<file path="src/rtl/i2c_target_regfile.sv">
// rtl/i2c_target_regfile.sv - I2C target exposing R/W registers and read-only parallel input channels
// Optional SCL/SDA glitch filter enabled by defining I2C_TGT_GLITCH_FILTER_EN.
module i2c_target_regfile #(
    parameter int         REGCOUNT = 24,
    parameter int         PAR_CH   = 1,
    parameter logic [6:0] DEV_ADDR = 7'h42
) (
    input  logic                                clock,
    input  logic                                reset,
    input  logic                                scl_in,
    input  logic                                sda_in,
    output logic                                sda_oe,
    input  logic [8*(PAR_CH > 0 ? PAR_CH : 1)-1:0] parallel_in,
    output logic [8*REGCOUNT-1:0]               registers_packed,
    output logic                                wr_strobe,
    output logic [7:0]                          wr_index,
    output logic                                busy
);

    localparam logic [8:0] TOTAL = 9'(REGCOUNT + PAR_CH);
    localparam logic [8:0] RCNT  = 9'(REGCOUNT);

    typedef enum logic [3:0] {
        IDLE, ADDR, ADDR_ACK, PTR, PTR_ACK, WDATA, WDATA_ACK, RDATA, RDATA_ACK, IGNORE
    } state_t;

    state_t      state, state_nx;
    logic [1:0]  scl_sync, sda_sync;
    logic        scl, sda, scl_q, sda_q;
    logic        scl_rise, scl_fall, start, stop;
    logic [7:0]  shift, ptr, ptr_inc, rx_byte, rd_byte;
    logic [2:0]  cnt;
    logic        ack_ph, rw, ptr_ok, ptr_rw, addr_hit;
    logic        sda_oe_nx, busy_nx, commit;
    logic [7:0]  regs [REGCOUNT];

    always_ff @(posedge clock or posedge reset) begin
        if (reset) begin
            scl_sync <= 2'b11;
            sda_sync <= 2'b11;
        end else begin
            scl_sync <= {scl_sync[0], scl_in};
            sda_sync <= {sda_sync[0], sda_in};
        end
    end

`ifdef I2C_TGT_GLITCH_FILTER_EN
    // A line follows its synced value only once three consecutive samples agree.
    logic [1:0] scl_hist, sda_hist;
    logic       scl_hold, sda_hold;

    always_ff @(posedge clock or posedge reset) begin
        if (reset) begin
            scl_hist <= 2'b11;
            sda_hist <= 2'b11;
            scl_hold <= 1'b1;
            sda_hold <= 1'b1;
        end else begin
            scl_hist <= {scl_hist[0], scl_sync[1]};
            sda_hist <= {sda_hist[0], sda_sync[1]};
            scl_hold <= scl;
            sda_hold <= sda;
        end
    end

    assign scl = (scl_hist == {2{scl_sync[1]}}) ? scl_sync[1] : scl_hold;
    assign sda = (sda_hist == {2{sda_sync[1]}}) ? sda_sync[1] : sda_hold;
`else
    assign scl = scl_sync[1];
    assign sda = sda_sync[1];
`endif

    assign scl_rise = scl & ~scl_q;
    assign scl_fall = ~scl & scl_q;
    assign start    = scl & scl_q & sda_q & ~sda;
    assign stop     = scl & scl_q & ~sda_q & sda;

    assign rx_byte  = {shift[6:0], sda};
    assign addr_hit = (rx_byte[7:1] == DEV_ADDR);
    assign ptr_ok   = ({1'b0, rx_byte} < TOTAL);
    assign ptr_rw   = ({1'b0, ptr} < RCNT);
    assign ptr_inc  = ({1'b0, ptr} == TOTAL - 9'd1) ? 8'h00 : ptr + 8'h01;
    assign commit   = (state == WDATA) && scl_rise && (cnt == 3'd7) && ptr_rw;

    always_comb begin
        rd_byte = 8'h00;
        for (int i = 0; i < REGCOUNT; i++)
            if (ptr == 8'(i)) rd_byte = regs[i];
        for (int k = 0; k < PAR_CH; k++)
            if (ptr == 8'(REGCOUNT + k)) rd_byte = parallel_in[8*k +: 8];
    end

    always_ff @(posedge clock or posedge reset) begin
        if (reset) state <= IDLE;
        else       state <= state_nx;
    end

    always_comb begin
        state_nx = state;
        if (stop) begin
            state_nx = IDLE;
        end else if (start) begin
            state_nx = ADDR;
        end else begin
            case (state)
                ADDR:      if (scl_rise && cnt == 3'd7) state_nx = addr_hit ? ADDR_ACK : IGNORE;
                ADDR_ACK:  if (scl_fall && ack_ph) state_nx = rw ? RDATA : PTR;
                PTR:       if (scl_rise && cnt == 3'd7) state_nx = ptr_ok ? PTR_ACK : IGNORE;
                PTR_ACK:   if (scl_fall && ack_ph) state_nx = WDATA;
                WDATA:     if (scl_rise && cnt == 3'd7) state_nx = WDATA_ACK;
                WDATA_ACK: if (scl_fall && ack_ph) state_nx = WDATA;
                RDATA:     if (scl_rise && cnt == 3'd7) state_nx = RDATA_ACK;
                RDATA_ACK: begin
                    if (scl_rise && sda)             state_nx = IGNORE;
                    else if (scl_fall && ack_ph)     state_nx = RDATA;
                end
                default: ;
            endcase
        end
    end

    always_comb begin
        sda_oe_nx = sda_oe;
        busy_nx   = busy;
        if (stop) begin
            sda_oe_nx = 1'b0;
            busy_nx   = 1'b0;
        end else if (start) begin
            sda_oe_nx = 1'b0;
            busy_nx   = 1'b1;
        end else begin
            case (state)
                ADDR: if (scl_rise && cnt == 3'd7 && !addr_hit) busy_nx = 1'b0;
                ADDR_ACK, PTR_ACK, WDATA_ACK: begin
                    if (scl_fall) begin
                        if (!ack_ph)                      sda_oe_nx = 1'b1;
                        else if (state == ADDR_ACK && rw) sda_oe_nx = ~rd_byte[7];
                        else                              sda_oe_nx = 1'b0;
                    end
                end
                RDATA:     if (scl_fall) sda_oe_nx = ~shift[6];
                RDATA_ACK: if (scl_fall) sda_oe_nx = ack_ph ? ~rd_byte[7] : 1'b0;
                default:   sda_oe_nx = 1'b0;
            endcase
        end
    end

    always_ff @(posedge clock or posedge reset) begin
        if (reset) begin
            scl_q     <= 1'b1;
            sda_q     <= 1'b1;
            sda_oe    <= 1'b0;
            busy      <= 1'b0;
            wr_strobe <= 1'b0;
            wr_index  <= 8'h00;
            shift     <= 8'h00;
            ptr       <= 8'h00;
            cnt       <= 3'd0;
            ack_ph    <= 1'b0;
            rw        <= 1'b0;
        end else begin
            scl_q     <= scl;
            sda_q     <= sda;
            sda_oe    <= sda_oe_nx;
            busy      <= busy_nx;
            wr_strobe <= commit;
            if (commit) wr_index <= ptr;
            if (start) begin
                cnt    <= 3'd0;
                ack_ph <= 1'b0;
            end else if (!stop) begin
                case (state)
                    ADDR, PTR, WDATA: begin
                        if (scl_rise) begin
                            shift  <= rx_byte;
                            cnt    <= cnt + 3'd1;
                            ack_ph <= 1'b0;
                            if (cnt == 3'd7) begin
                                if (state == ADDR)              rw  <= sda;
                                else if (state == PTR && ptr_ok) ptr <= rx_byte;
                                else if (state == WDATA)        ptr <= ptr_inc;
                            end
                        end
                    end
                    ADDR_ACK, PTR_ACK, WDATA_ACK: begin
                        if (scl_fall) begin
                            ack_ph <= ~ack_ph;
                            if (ack_ph && state == ADDR_ACK && rw) shift <= rd_byte;
                        end
                    end
                    RDATA: begin
                        if (scl_rise) begin
                            cnt <= cnt + 3'd1;
                            if (cnt == 3'd7) ptr <= ptr_inc;
                        end
                        if (scl_fall) shift <= {shift[6:0], 1'b0};
                    end
                    RDATA_ACK: begin
                        if (scl_rise && !sda) ack_ph <= 1'b1;
                        if (scl_fall && ack_ph) begin
                            shift  <= rd_byte;
                            ack_ph <= 1'b0;
                        end
                    end
                    default: ;
                endcase
            end
        end
    end

    always_ff @(posedge clock or posedge reset) begin
        if (reset) begin
            for (int i = 0; i < REGCOUNT; i++) regs[i] <= 8'h00;
        end else if (commit) begin
            for (int i = 0; i < REGCOUNT; i++)
                if (ptr == 8'(i)) regs[i] <= rx_byte;
        end
    end

    for (genvar g = 0; g < REGCOUNT; g++) begin : g_pack
        assign registers_packed[8*g +: 8] = regs[g];
    end

endmodule

</file>
<file path="config.mk">
export PLATFORM = ihp-sg13g2
export DESIGN_NAME = i2c_target_regfile
export DESIGN_NICKNAME = d
export VERILOG_FILES = /design/src/rtl/i2c_target_regfile.sv
export SDC_FILE = /design/constraint.sdc
export NUM_CORES = 1
export LEC_CHECK = 0
export BUFFER_PORTS_ARGS = -buffer_cell sg13g2_buf_2
export CORE_MARGIN = 22
export CORE_UTILIZATION = 46
export CTS_BUF_LIST = sg13g2_buf_16
export DETAILED_ROUTE_END_ITERATION = 8
export PLACE_DENSITY = 0.66
export SLEW_MARGIN = 0
export SYNTH_ARGS = -nofsm -noshare
export SYNTH_HDL_FRONTEND = slang
export SYNTH_SLANG_ARGS = --single-unit
</file>
<file path="constraint.sdc">
create_clock -name clock -period 7 [get_ports clock]
set_input_delay 1.4 -clock clock [delete_from_list [all_inputs] [get_ports clock]]
set_output_delay 1.4 -clock clock [all_outputs]
set_load 0.05 [all_outputs]
</file>
; ---- Yosys cells after proc, flatten, opt, wreduce, memory -nomap -nowiden
; Cells that the tools add are included.
[word_totals]
ff_bits = 233
inputBits = 12
out_inout_bits = 203
wordCells = 254
[op_classes]
n_addsub = 2
magnitude_cmp = 2
eq_ne = 59
mux = 78
bitwise_logic = 16
reduce_logical = 59
[op_table]
columns = op, count
row1 = 2-to-1 mux 8 bit, 33
row2 = equality test 8 x 5 -> 1 bit (second input constant), 9
row3 = equality test 8 x 4 -> 1 bit (second input constant), 8
row4 = AND reduction 2 bit, 25
row5 = 2-to-1 mux 4 bit, 12
row6 = inequality test 4 bit (second input constant), 9
row7 = 2-to-1 mux 7 bit, 5
row8 = equality test 8 x 3 -> 1 bit (second input constant), 4
row9 = one-hot mux 4 bit (7 select lines), 1
row10 = one-hot mux 7 bit (4 select lines), 1
row11 = inequality test 2 bit (second input constant), 10
row12 = 2-to-1 mux 1 bit, 18
row13 = equality test 4 x 3 -> 1 bit (second input constant), 4
row14 = equality test 8 x 2 -> 1 bit (second input constant), 2
row15 = less-than comparator 8 x 5 -> 1 bit (second input constant), 2
row16 = one-hot mux 8 bit (2 select lines), 1
row17 = AND reduction 8 bit, 2
row18 = 2-to-1 mux 3 bit, 5
row19 = logical AND 1 bit, 12
row20 = inequality test 3 bit (second input constant), 4
row21 = NOT 1 bit, 9
row22 = AND reduction 9 bit, 1
row23 = nonzero test 9 bit, 1
row24 = adder 8 x 1 -> 8 bit (second input constant), 1
row25 = 24 further kinds, 37

; ---- Depth between registers and ports, before layout
; Gate-level depths: netlist of the first run.
[depth]
word_depth = 33
ltp_mapped = 11
ltp_nobuf = 6

; ---- Least setup slack after synthesis of the first run
; OpenSTA, ideal clock, no wires.
[synth_timing]
path_kind = input to register
startpoint = input parallel_in[2] (netlist bit)
endpoint = register shift[2]
setup_time_ns = 0.134
arrival_ns = 1.896
required_time_ns = 6.866
slack_ns = 4.970
stages = 6
path_cell_list = mux2_1 > nand3_1 > a21o_1 > nand4_1 > a221oi_1 > a221oi_1
[synth_via]
elab_chain_len = 4
[synth_rtl]
columns = element, line
row1 = "start, declared", 13  ; input logic [8*(PAR_CH > 0 ? PAR_CH : 1)-1:0] parallel_in,
row2 = 2-to-1 mux 8 bit *, 90  ; if (ptr == 8'(REGCOUNT + k)) rd_byte = parallel_in[8*k +: 8];
row3 = 2-to-1 mux 7 bit, 188  ; if (ack_ph && state == ADDR_ACK && rw) shift <= rd_byte;
row4 = 2-to-1 mux 7 bit, 186  ; if (scl_fall) begin
row5 = one-hot mux 7 bit (4 select lines) *, 172  ; case (state)
row6 = "end signal, assigned", 175  ; shift <= rx_byte;
row7 = "end signal, assigned", 188
row8 = "end signal, assigned", 196  ; if (scl_fall) shift <= {shift[6:0], 1'b0};
row9 = "end, declared", 31  ; logic [7:0] shift, ptr, ptr_inc, rx_byte, rd_byte;
; Every way passes the cells marked *; elsewhere a longest branch is shown, timed or not. The select of a mux whose other input is x is not followed.
; A chain may end at the register's enable or synchronous reset.

==> run metrics, run 1 <==
CP delay by family, top buffers and inverters; critical path startpoint category input port; crit path cell chain buf_2, inv_1, buf_1, buf_1, buf_1, buf_1, buf_1, buf_1; vias in the first global route 10200; design area 25400 um2; Req. time, crit path roughly 7100 ps; Antenna Nets Post-Route 0; P&R area growth vs syn 15.2%; syn nets roughly 1100; overall power 3.47 mW; Int Pwr 2.80 mW; Crit-path slowest cell buf_1; TNS Setup 0 ps; WL Metal3 between 30000 and 40000 um; Inserted Clock Buffers 39; core utilization of the finished layout between 50% and 60%; outcome finished, final reports clean; sequential power share around 54%; final WL approximately 63000 um; most frequent cells in the layout dfrbpq_1, buf_2, mux2_1, buf_1, o21ai_1; final critical-path required period roughly 2800 ps; initial DRC count between 700 and 800; LEAKAGE about 1500 nW; YS warnings 1; synthesized cell area around 22000 um2; Post-synth top flop dfrbpq_1; Die Ht ~260 um; post-synth top area share approximately 52%; clock buffer depth 3; final setup fails 0; Clk network pwr share a little under two fifths; flip-flop and latch area approximately 11000 um2; Pins Over Slew Limit 0; tap cells 0; area occupied by multi-input gates approximately 9000 um2; # rows 57; clk sinks approximately 230; fin crit share 40.7%; max-fanout violation count 0; TritonCTS clock tree done; worst-margin pin slew roughly 640 ps; TritonRoute pass-1 iters 5; gr usage total around an eighth; Worst VDD drop ~3.3 mV; pin count of the biggest net entering global routing 9; # DRC 0; Die ar. roughly 69000 um2; Post-Syn Instances 1126; Top Ports between 200 and 250; cts repair resizes 0; Clock transition at path regs 20 ps; Final nets 1400; CP Data Arrival Time 2930 ps; Cell variety after synth 36; Port-buffer cells 214; Avg Synthesized Cell Area 19.6 um2; Switching Fraction approximately 19%; Slew headroom roughly 74%; Cell Area, Placed approximately 23000 um2; worst hold slack between 150 and 200 ps; largest cells by area after synthesis dfrbpq_1, mux2_1, o21ai_1; root buf cell buf_16; layout cell share with drive strength beyond 1 20.8%; DR WL Metal4 4000 um; diode count 0; fill count between 2000 and 3000; Post-CTS Setup Inserts 0; CP max FO 8; Die W 263 um; Comb pwr share between 8 and 9%; gr ovfl total 0; CTS Hold Bufs 0; CP max stage delay between 200 and 300 ps; antenna violations before repair 0; final hold vios 0; Seq/Total Area, Yosys around 52%; Seq cells post-synth about 230; Synth area leader dfrbpq_1; gpl congestion 0.563; max-cap violations 0; Wirelength per Cell 45.2 um; most common cell after layout, fill and taps aside dfrbpq_1; htree depth 3; DR vias/cell 7.25; HP Class flip-flop to flip-flop; Buf+Inv Stages, Crit Path 8; Worst path most repeated cell buf_1; first-pass GRT wire length 88400 um; Power Dens Cells between 100 and 150 nW/um2; DRT Metal2 WL approximately 28000 um; Clk Latency, worst-skew pair between 200 and 300 ps; CP Class input port to asynchronous set/reset pin; Achievable Freq ~350 MHz; Final Skew 10.1 ps; Core Area 47100 um2; Net Switching 672 uW; post-DP HPWL approximately 50000 um; vias ~10000; Crit. End Element asynchronous set/reset pin; Initial Util around 47%; unrepaired setup endpoints after global routing no
metal layers:
layer   up-vias  track usage (%)  share of wire (%)
Metal5        -                0               0.21
Metal2     4845             26.4                 45
Metal4       13            0.597                6.4
Metal1     4728                -                  -
Metal3      498             20.3                 48
cells in the mapped netlist, drive strengths merged, types with 4 or more instances:
master  count
a21o       10
a21oi      48
a221oi     28
a22oi      44
and2       27
and4        4
buf       122
dfrbpq    233
inv        27
mux2      204
nand2      70
nand2b     11
nand3      54
nand4      21
nor2       61
nor2b      23
nor3       26
nor4       12
o21ai      76
or2         5
or3         5
state kept, by name, summed over array words and instances, names as in the netlist:
name and count:
ack_ph 1, busy 1, cnt 3, ptr 8, registers_packed 192, rw 1
scl_q 1, scl_sync 2, sda_oe 1, sda_q 1, sda_sync 2, shift 7
state 4, wr_index 8, wr_strobe 1
power groups by stage:
stage | Clock [mW] | Sequential, mW | Combinational [mW]
2_1_floorplan | 0 | 1.90 | 0.193
3_3_place_gp | 0 | 1.90 | 0.286
3_5_place_dp | 0 | 1.90 | 0.290
4_1_cts | 1.29 | 1.89 | 0.291
5_1_grt | 1.33 | 1.89 | 0.320
6_report | 1.29 | 1.89 | 0.294
metrics by stage:
stage	cells	worst slack [ps]
3_5_place_dp	1347	3850
5_1_grt	1390	4030
4_1_cts	1390	4140
2_1_floorplan	1126	1450
3_3_place_gp	1347	3870
6_report	1390	4150
final cells by class:
cell class	instances	area share (%)
clock inverters	1	0.0215
repair buffers	343	11.3
flip-flops and latches	233	45.0
multi-input cells	744	35.5
clock buffers	42	7.51
inverters	27	0.579
final timing paths:
check	start	depth (start not counted)	end	slack, ps
worst max-delay path	reset	8	registers_packed[113]$_DFFE_PP0P_	4150
worst min-delay path	sda_sync[0]$_DFF_PP1_	0	sda_sync[1]$_DFF_PP1_	190
worst max register to register	state[0]$_DFFE_PP0P_	7	registers_packed[92]$_DFFE_PP0P_	4530
worst min register to register	sda_sync[0]$_DFF_PP1_	0	sda_sync[1]$_DFF_PP1_	190
max in group clock	state[0]$_DFFE_PP0P_	7	registers_packed[92]$_DFFE_PP0P_	4530
min in group asynchronous	reset	3	registers_packed[188]$_DFFE_PP0P_	1580
kinds of logic after synthesis:
logic type,after synthesis,share of synthesized area (%)
compound gates,206,9.70
xor+xnor,5,0.330
buf+inv,149,7.24
flops,233,51.8
mux,206,17.2
simple gates,327,13.7
No activity file was read; power rests on OpenSTA's default activity.
==> run 2: changes to the inputs <==
--- a/config.mk
+++ b/config.mk
@@ -5,12 +5,13 @@
 export SDC_FILE = /design/constraint.sdc
 export NUM_CORES = 1
 export LEC_CHECK = 0
+export ABC_AREA = 1
 export BUFFER_PORTS_ARGS = -buffer_cell sg13g2_buf_2
 export CORE_MARGIN = 22
 export CORE_UTILIZATION = 46
 export CTS_BUF_LIST = sg13g2_buf_16
 export DETAILED_ROUTE_END_ITERATION = 8
-export PLACE_DENSITY = 0.66
+export PLACE_DENSITY = 0.67
 export SLEW_MARGIN = 0
 export SYNTH_ARGS = -nofsm -noshare
 export SYNTH_HDL_FRONTEND = slang
==> constraint.sdc (replaced) <==
create_clock -name clock -period 2.8 [get_ports clock]
set_input_delay 0.56 -clock clock [delete_from_list [all_inputs] [get_ports clock]]
set_output_delay 0.56 -clock clock [all_outputs]
set_load 0.05 [all_outputs]
==> run 2 against run 1 <==
Compared with the run above: flip-flop and latch count stayed put; first-iteration DRC count is 0.66% lower; combinational power grew to 5.6 times the previous value; via count is 9.0% higher.
==> run metrics, run 2 <==
outcome finished, final reports clean; root buf cell buf_16; crit path cell chain inv_1, nand3_1, buf_1, buf_1, nor2_2, nand2_1, nand2_1, nor3_1, nand2_1, nor2_1, nand2_1, nand2_1, nand2_1; TritonCTS clock tree done; Die W 258 um (-1.7%); clk sinks 233 (unchanged); Inserted Clock Buffers 39 (unchanged); Metal3 Use GR 19.4% (-0.96 points); most common cell after layout, fill and taps aside nand2_1; max-cap violations 0 (unchanged); final critical-path required period approximately 2000 ps; gr usage total 11.6% (-0.055 points); layout cell share with drive strength beyond 1 18.2% (-2.6 points); gr ovfl total 0 (unchanged); Metal2 global-route usage 27.3% (+0.82 points); Wirelength per Cell 34.6 um (-23%); # DRC 0 (unchanged); Power Dens Cells 387 nW/um2 (+180%); YS warnings 1 (unchanged); Cell variety after synth 31 (-14%); Initial Util 46.7% (-0.15 points); htree depth 3 (unchanged); Cell Area, Placed 23200 um2 (-1.2%); Post-CTS Setup Inserts 0 (unchanged); Core Area 45300 um2 (-3.7%); most frequent cells after synthesis nand2_1, o21ai_1, dfrbpq_1, inv_1, nor2_1; Seq/Total Area, Yosys 54.0% (+2.2 points); gpl congestion 0.566 (+0.68%); vias in the first global route 10900 (+6.1%); initial DRC count 758 (-0.66%); diode count 0 (unchanged); Pins Over Slew Limit 0 (unchanged); Synth area leader dfrbpq_1; Die ar. 66800 um2 (-3.3%); CTS Hold Bufs 0 (unchanged); CP max FO 8 (unchanged); Die Ht 258 um (-1.7%); pin count of the biggest net entering global routing 9 (unchanged); most frequent cell after synthesis nand2_1; Req. time, crit path 2940 ps (-4140 ps); Worst path most repeated cell nand2_1; sequential power share 49.8% (-4.5 points); Worst VDD drop 6.42 mV (+92%); Port-buffer cells 214 (unchanged); TritonRoute pass-1 iters 4 (-1); Comb pwr share 16.9% (+8.4 points); P&R area growth vs syn 18.6%; r2r setup slk 750 ps (-3780 ps); first-pass GRT wire length 85800 um (-2.9%); max-fanout violation count 0 (unchanged); CP delay by family, top simple AND/OR/NAND/NOR gates; HP Class flip-flop to flip-flop; Clock transition at path regs 30 ps (about the same); CP Data Arrival Time 2190 ps (-740 ps); Post-Syn Instances 1399 (+24%); critical path startpoint category flip-flop; Top Usage Layer GRT Metal2; Net Switching 2.38 mW (+250%); DR vias/cell 6.40 (-12%); largest cells by area after synthesis dfrbpq_1, nand2_1, o21ai_1; core utilization of the finished layout 55.3% (+1.4 points); TNS Setup 0 ps (unchanged); final WL 59400 um (-5.3%); Switching Fraction 24.5% (+5.1 points); Antenna Nets Post-Route 0 (unchanged); most frequent cells in the layout nand2_1, o21ai_1, dfrbpq_1, buf_2, buf_1; Post-synth top flop dfrbpq_1; LEAKAGE 1400 nW (-8.0%); Crit-path slowest cell dfrbpq_1; clock buffer depth 3 (unchanged); Clk Latency, worst-skew pair 260 ps (about the same); CP max stage delay 250 ps (-40 ps); syn nets 1411 (+24%); final setup fails 0 (unchanged); Int Pwr 7.33 mW (+160%); unrepaired setup endpoints after global routing no; worst-margin pin slew 578 ps (-63.0 ps); Buf+Inv Stages, Crit Path 3 (-5); fin crit share between 70 and 80%; cts repair resizes 0 (unchanged); Top Ports 215 (unchanged); GR Util Metal4 0.752% (+0.15 points); Avg Synthesized Cell Area 15.1 um2 (-23%); Slew headroom 77.0% (+2.5 points); Final Skew 7.32 ps (-2.79 ps); post-DP HPWL 48300 um (-3.3%); # rows 56 (-1.8%); Final nets 1728 (+23%); Seq cells post-synth 233 (unchanged); antenna violations before repair 0 (unchanged); tap cells 0 (unchanged); vias 11000 (+9.0%); Clk network pwr share 33.3% (-3.9 points); Crit. End Element flip-flop; final hold vios 0 (unchanged); post-synth top area share 54.0% (+2.2 points); max reg flops 192 (unchanged); Achievable Freq 489 MHz; synthesized cell area 21100 um2 (-4.0%); CP Class flip-flop to flip-flop; design area 25100 um2 (-1.1%)
## run 2: cell types whose count changed in the layout (fill, tap and decap cells not counted), sizes merged, moves of 16 or more
cell and change:
nand2 +352, mux2 -204, o21ai +186, inv +92, nor2 +42, a21oi -32, a221oi -28, a22oi -26
nand3 -23, nor3 +21, and2 -20, nor2b +16
## run 2: layout make-up
class | count | area, um2
clock buffers | 42 | 1910
clock inverters | 1 | 5.44
fillers | 2586 | 20200
inverters | 119 | 673
multi-input cells | 971 | 8130
flip-flops and latches | 233 | 11400
repair buffers | 352 | 2950
## run 2: final timing paths
kind / endpoint / startpoint / cells after the start
max in group asynchronous: registers_packed[12]$_DFFE_PP0P_ / reset / 6
min in group asynchronous: registers_packed[83]$_DFFE_PP0P_ / reset / 3
min reg2reg: sda_sync[1]$_DFF_PP1_ / sda_sync[0]$_DFF_PP1_ / 0
max reg2reg: shift[6]$_DFFE_PP0P_ / ptr[4]$_DFFE_PP0P_ / 13
max: shift[6]$_DFFE_PP0P_ / ptr[4]$_DFFE_PP0P_ / 13
min: sda_sync[1]$_DFF_PP1_ / sda_sync[0]$_DFF_PP1_ / 0
## run 2: cells by family after synthesis
family / Yosys count / share of synthesized area (%)
buffers and inverters: 195 / 7.56
AO/OA/AOI/OAI: 298 / 13.0
flip-flops: 233 / 54.0
XOR/XNOR: 1 / 0.0687
AND/OR/NAND/NOR: 672 / 25.4
## run 2: layer usage
metal,vias up,routed length (um)
Metal1,5344,-
Metal2,5242,28500
Metal3,396,27700
Metal4,5,3150
Metal5,-,29
## run 2: power by group through the flow
stage / clock network (mW) / logic [mW] / registers (mW)
floorplan: 0 / 1.16 / 4.85
CTS: 3.23 / 1.61 / 4.84
detailed placement: 0 / 1.60 / 4.87
global placement: 0 / 1.60 / 4.87
finish: 3.23 / 1.64 / 4.84
global route: 3.35 / 1.79 / 4.85
## run 2: stage by stage
stage	std cells	power (mW)	hold slack, ps	worst slack, ps
floorplan	1399	6.01	184	35.4
global route	1718	9.99	199	629
CTS	1718	9.68	196	800
detailed placement	1675	6.47	190	824
global placement	1675	6.47	188	865
finish	1718	9.71	194	754
==> run 3: changes to the inputs <==
--- a/config.mk
+++ b/config.mk
@@ -5,13 +5,13 @@
 export SDC_FILE = /design/constraint.sdc
 export NUM_CORES = 1
 export LEC_CHECK = 0
-export ABC_AREA = 1
+export ABC_AREA = 0
 export BUFFER_PORTS_ARGS = -buffer_cell sg13g2_buf_2
 export CORE_MARGIN = 22
 export CORE_UTILIZATION = 46
 export CTS_BUF_LIST = sg13g2_buf_16
 export DETAILED_ROUTE_END_ITERATION = 8
-export PLACE_DENSITY = 0.67
+export PLACE_DENSITY = 0.66
 export SLEW_MARGIN = 0
 export SYNTH_ARGS = -nofsm -noshare
 export SYNTH_HDL_FRONTEND = slang
==> constraint.sdc (replaced) <==
create_clock -name clock -period 2 [get_ports clock]
set_input_delay 0.4 -clock clock [delete_from_list [all_inputs] [get_ports clock]]
set_output_delay 0.4 -clock clock [all_outputs]
set_load 0.05 [all_outputs]
==> run 3 against run 2 <==
Compared with the run above: sequential share of layout area down 1.3 points; non-clock buffer count increased by 40; critical path depth shrank 4; sequential power up 37%; total power is 26% higher; clock power up 41%; critical endpoint is now sda_oe$_DFFE_PP0P_.
==> run metrics, run 3 (same netlist as run 1, synthesis figures left out) <==
outcome finished, final reports clean; Metal2 global-route usage 27.2% (-0.11 points); R2R cell count 9 (-4); final setup fails 0 (unchanged); post-DP HPWL 51500 um (+6.5%); Power Dens Cells 473 nW/um2 (+22%); clock buffer depth 3 (unchanged); Top Ports 215 (unchanged); most common cell after layout, fill and taps aside dfrbpq_1; Port-buffer cells 214 (unchanged); Req. time, crit path 2130 ps (-810 ps); CP max FO 8 (unchanged); Comb pwr share 8.5% (-8.4 points); fill count 2514 (-2.8%); Pins Over Slew Limit 0 (unchanged); CP max stage delay 260 ps (about the same); TritonRoute pass-1 iters 8 (+4); # rows 57 (+1.8%); # DRC 0 (unchanged); Clock transition at path regs 30 ps (about the same); final critical-path required period 1900 ps (-144 ps); LEAKAGE 1500 nW (+7.0%); Initial Util 46.8% (+0.15 points); initial DRC count 731 (-3.6%); Net Switching 2.41 mW (+1.6%); r2r setup slk 100 ps (-660 ps); gr ovfl total 0 (unchanged); Die ar. 69100 um2 (+3.5%); CP Class flip-flop to flip-flop; sequential power share 54.3% (+4.5 points); first-pass GRT wire length 90400 um (+5.3%); Die W 263 um (+1.7%); max-fanout violation count 0 (unchanged); CP Data Arrival Time 2030 ps (-160 ps); antenna violations before repair 0 (unchanged); Final Skew 6.88 ps (-0.442 ps); Worst VDD drop 10.4 mV (+63%); vias 10400 (-5.5%); diode count 0 (unchanged); Clk network pwr share 37.2% (+3.9 points); max reg flops 192 (unchanged); Inst Count DP 1394 (-17%); root buf cell buf_16; Switching Fraction 19.8% (-4.7 points); worst-margin pin slew 511 ps (-66.9 ps); final WL 64200 um (+8.1%); Clk Latency, worst-skew pair 260 ps (about the same); pin count of the biggest net entering global routing 9 (unchanged); Inserted Clock Buffers 39 (unchanged); htree depth 3 (unchanged); gr usage total 11.9% (+0.31 points); TritonCTS clock tree done; P&R area growth vs syn 17.3%; critical path startpoint category flip-flop; Crit. End Element flip-flop; layout cell share with drive strength beyond 1 21.7% (+3.5 points); Achievable Freq 526 MHz (+7.6%); hold depth 0 (unchanged); fin cells 1439 (-16%); Wirelength per Cell 44.6 um (+29%); Metal3 Use GR 20.5% (+1.1 points); crit path cell chain buf_1, inv_1, buf_2, buf_1, nand2_1, a21oi_1, a221oi_1, or4_1, a21oi_1; max-cap violations 0 (unchanged); HP Class flip-flop to flip-flop; Final nets 1449 (-16%); GR Util Metal4 0.792% (+0.040 points); Top Usage Layer GRT Metal2; Die Ht 263 um (+1.7%); DR vias/cell 7.22 (+13%); Core Area 47100 um2 (+3.8%); TNS Setup 0 ps (unchanged); Crit-path slowest cell dfrbpq_1; gpl congestion 0.566 (about the same); fin crit share 95.1% (+22 points); final hold vios 0 (unchanged); Slew headroom 79.6% (+2.7 points); most frequent cells in the layout dfrbpq_1, buf_2, mux2_1, buf_1, o21ai_1; Antenna Nets Post-Route 0 (unchanged); unrepaired setup endpoints after global routing no; Int Pwr 9.80 mW (+34%); clk sinks 233 (unchanged); CTS Hold Bufs 0 (unchanged); tap cells 0 (unchanged); vias in the first global route 10600 (-2.3%)
==> run 3: final timing paths <==
kind / from / to
min in group asynchronous: reset / registers_packed[161]$_DFFE_PP0P_
setup / recovery: ptr[0]$_DFFE_PP0P_ / sda_oe$_DFFE_PP0P_
setup reg to reg: ptr[0]$_DFFE_PP0P_ / sda_oe$_DFFE_PP0P_
hold reg to reg: sda_sync[0]$_DFF_PP1_ / sda_sync[1]$_DFF_PP1_
max in group asynchronous: reset / registers_packed[175]$_DFFE_PP0P_
hold / removal: sda_sync[0]$_DFF_PP1_ / sda_sync[1]$_DFF_PP1_
==> run 3: timing repair <==
action | in CTS | in global routing
setup endpoints to repair | 0 | 2
gates resized for setup | 0 | 0
setup buffers | 0 | 2
==> run 3: critical path: cells and delay by family (launching register included) <==
| family | cells | cell delay [ps] |
|---|---|---|
| buffers and inverters | 4 | 810 |
| flip-flops | 1 | 260 |
| AND/OR/NAND/NOR | 2 | 360 |
| AO/OA/AOI/OAI | 3 | 330 |
==> run 3: layout make-up <==
type / count / area (um2) / area share (%)
clock buffers: 42 / 1910 / 7.37
clock inverters: 1 / 5.44 / 0.0211
inverters: 27 / 152 / 0.590
multi-input cells: 744 / 9010 / 34.9
flip-flops and latches: 233 / 11400 / 44.2
repair buffers: 392 / 3350 / 13.0
==> run 3: routing by layer <==
layer   vias up  wire [um]
Metal1     4832          -
Metal2     5043      29400
Metal3      480      30900
Metal4       32       3690
Metal5        -        207
==> run 3: power groups by stage <==
stage / Combinational [mW] / Sequential, mW / Clock (mW)
6_report: 1.04 / 6.63 / 4.55
3_5_place_dp: 1.01 / 6.68 / 0
2_1_floorplan: 0.676 / 6.60 / 0
5_1_grt: 1.12 / 6.64 / 4.68
4_1_cts: 1.01 / 6.63 / 4.53
3_3_place_gp: 1.00 / 6.67 / 0
==> run 3: through the flow <==
| step | hold slack [ps] | total power [mW] | utilization [%] | instance area, um2 | setup slack (ps) |
|---|---|---|---|---|---|
| floorplan | 184 | 7.28 | - | 22000 | 367 |
| global placement | 186 | 7.68 | 50.8 | 23900 | 119 |
| detailed placement | 186 | 7.68 | 50.8 | 23900 | 88.4 |
| CTS | 192 | 12.2 | 54.9 | 25800 | 77.5 |
| global route | 193 | 12.4 | 54.9 | 25800 | 13.5 |
| finish | 194 | 12.2 | 54.9 | 25800 | 97.9 |
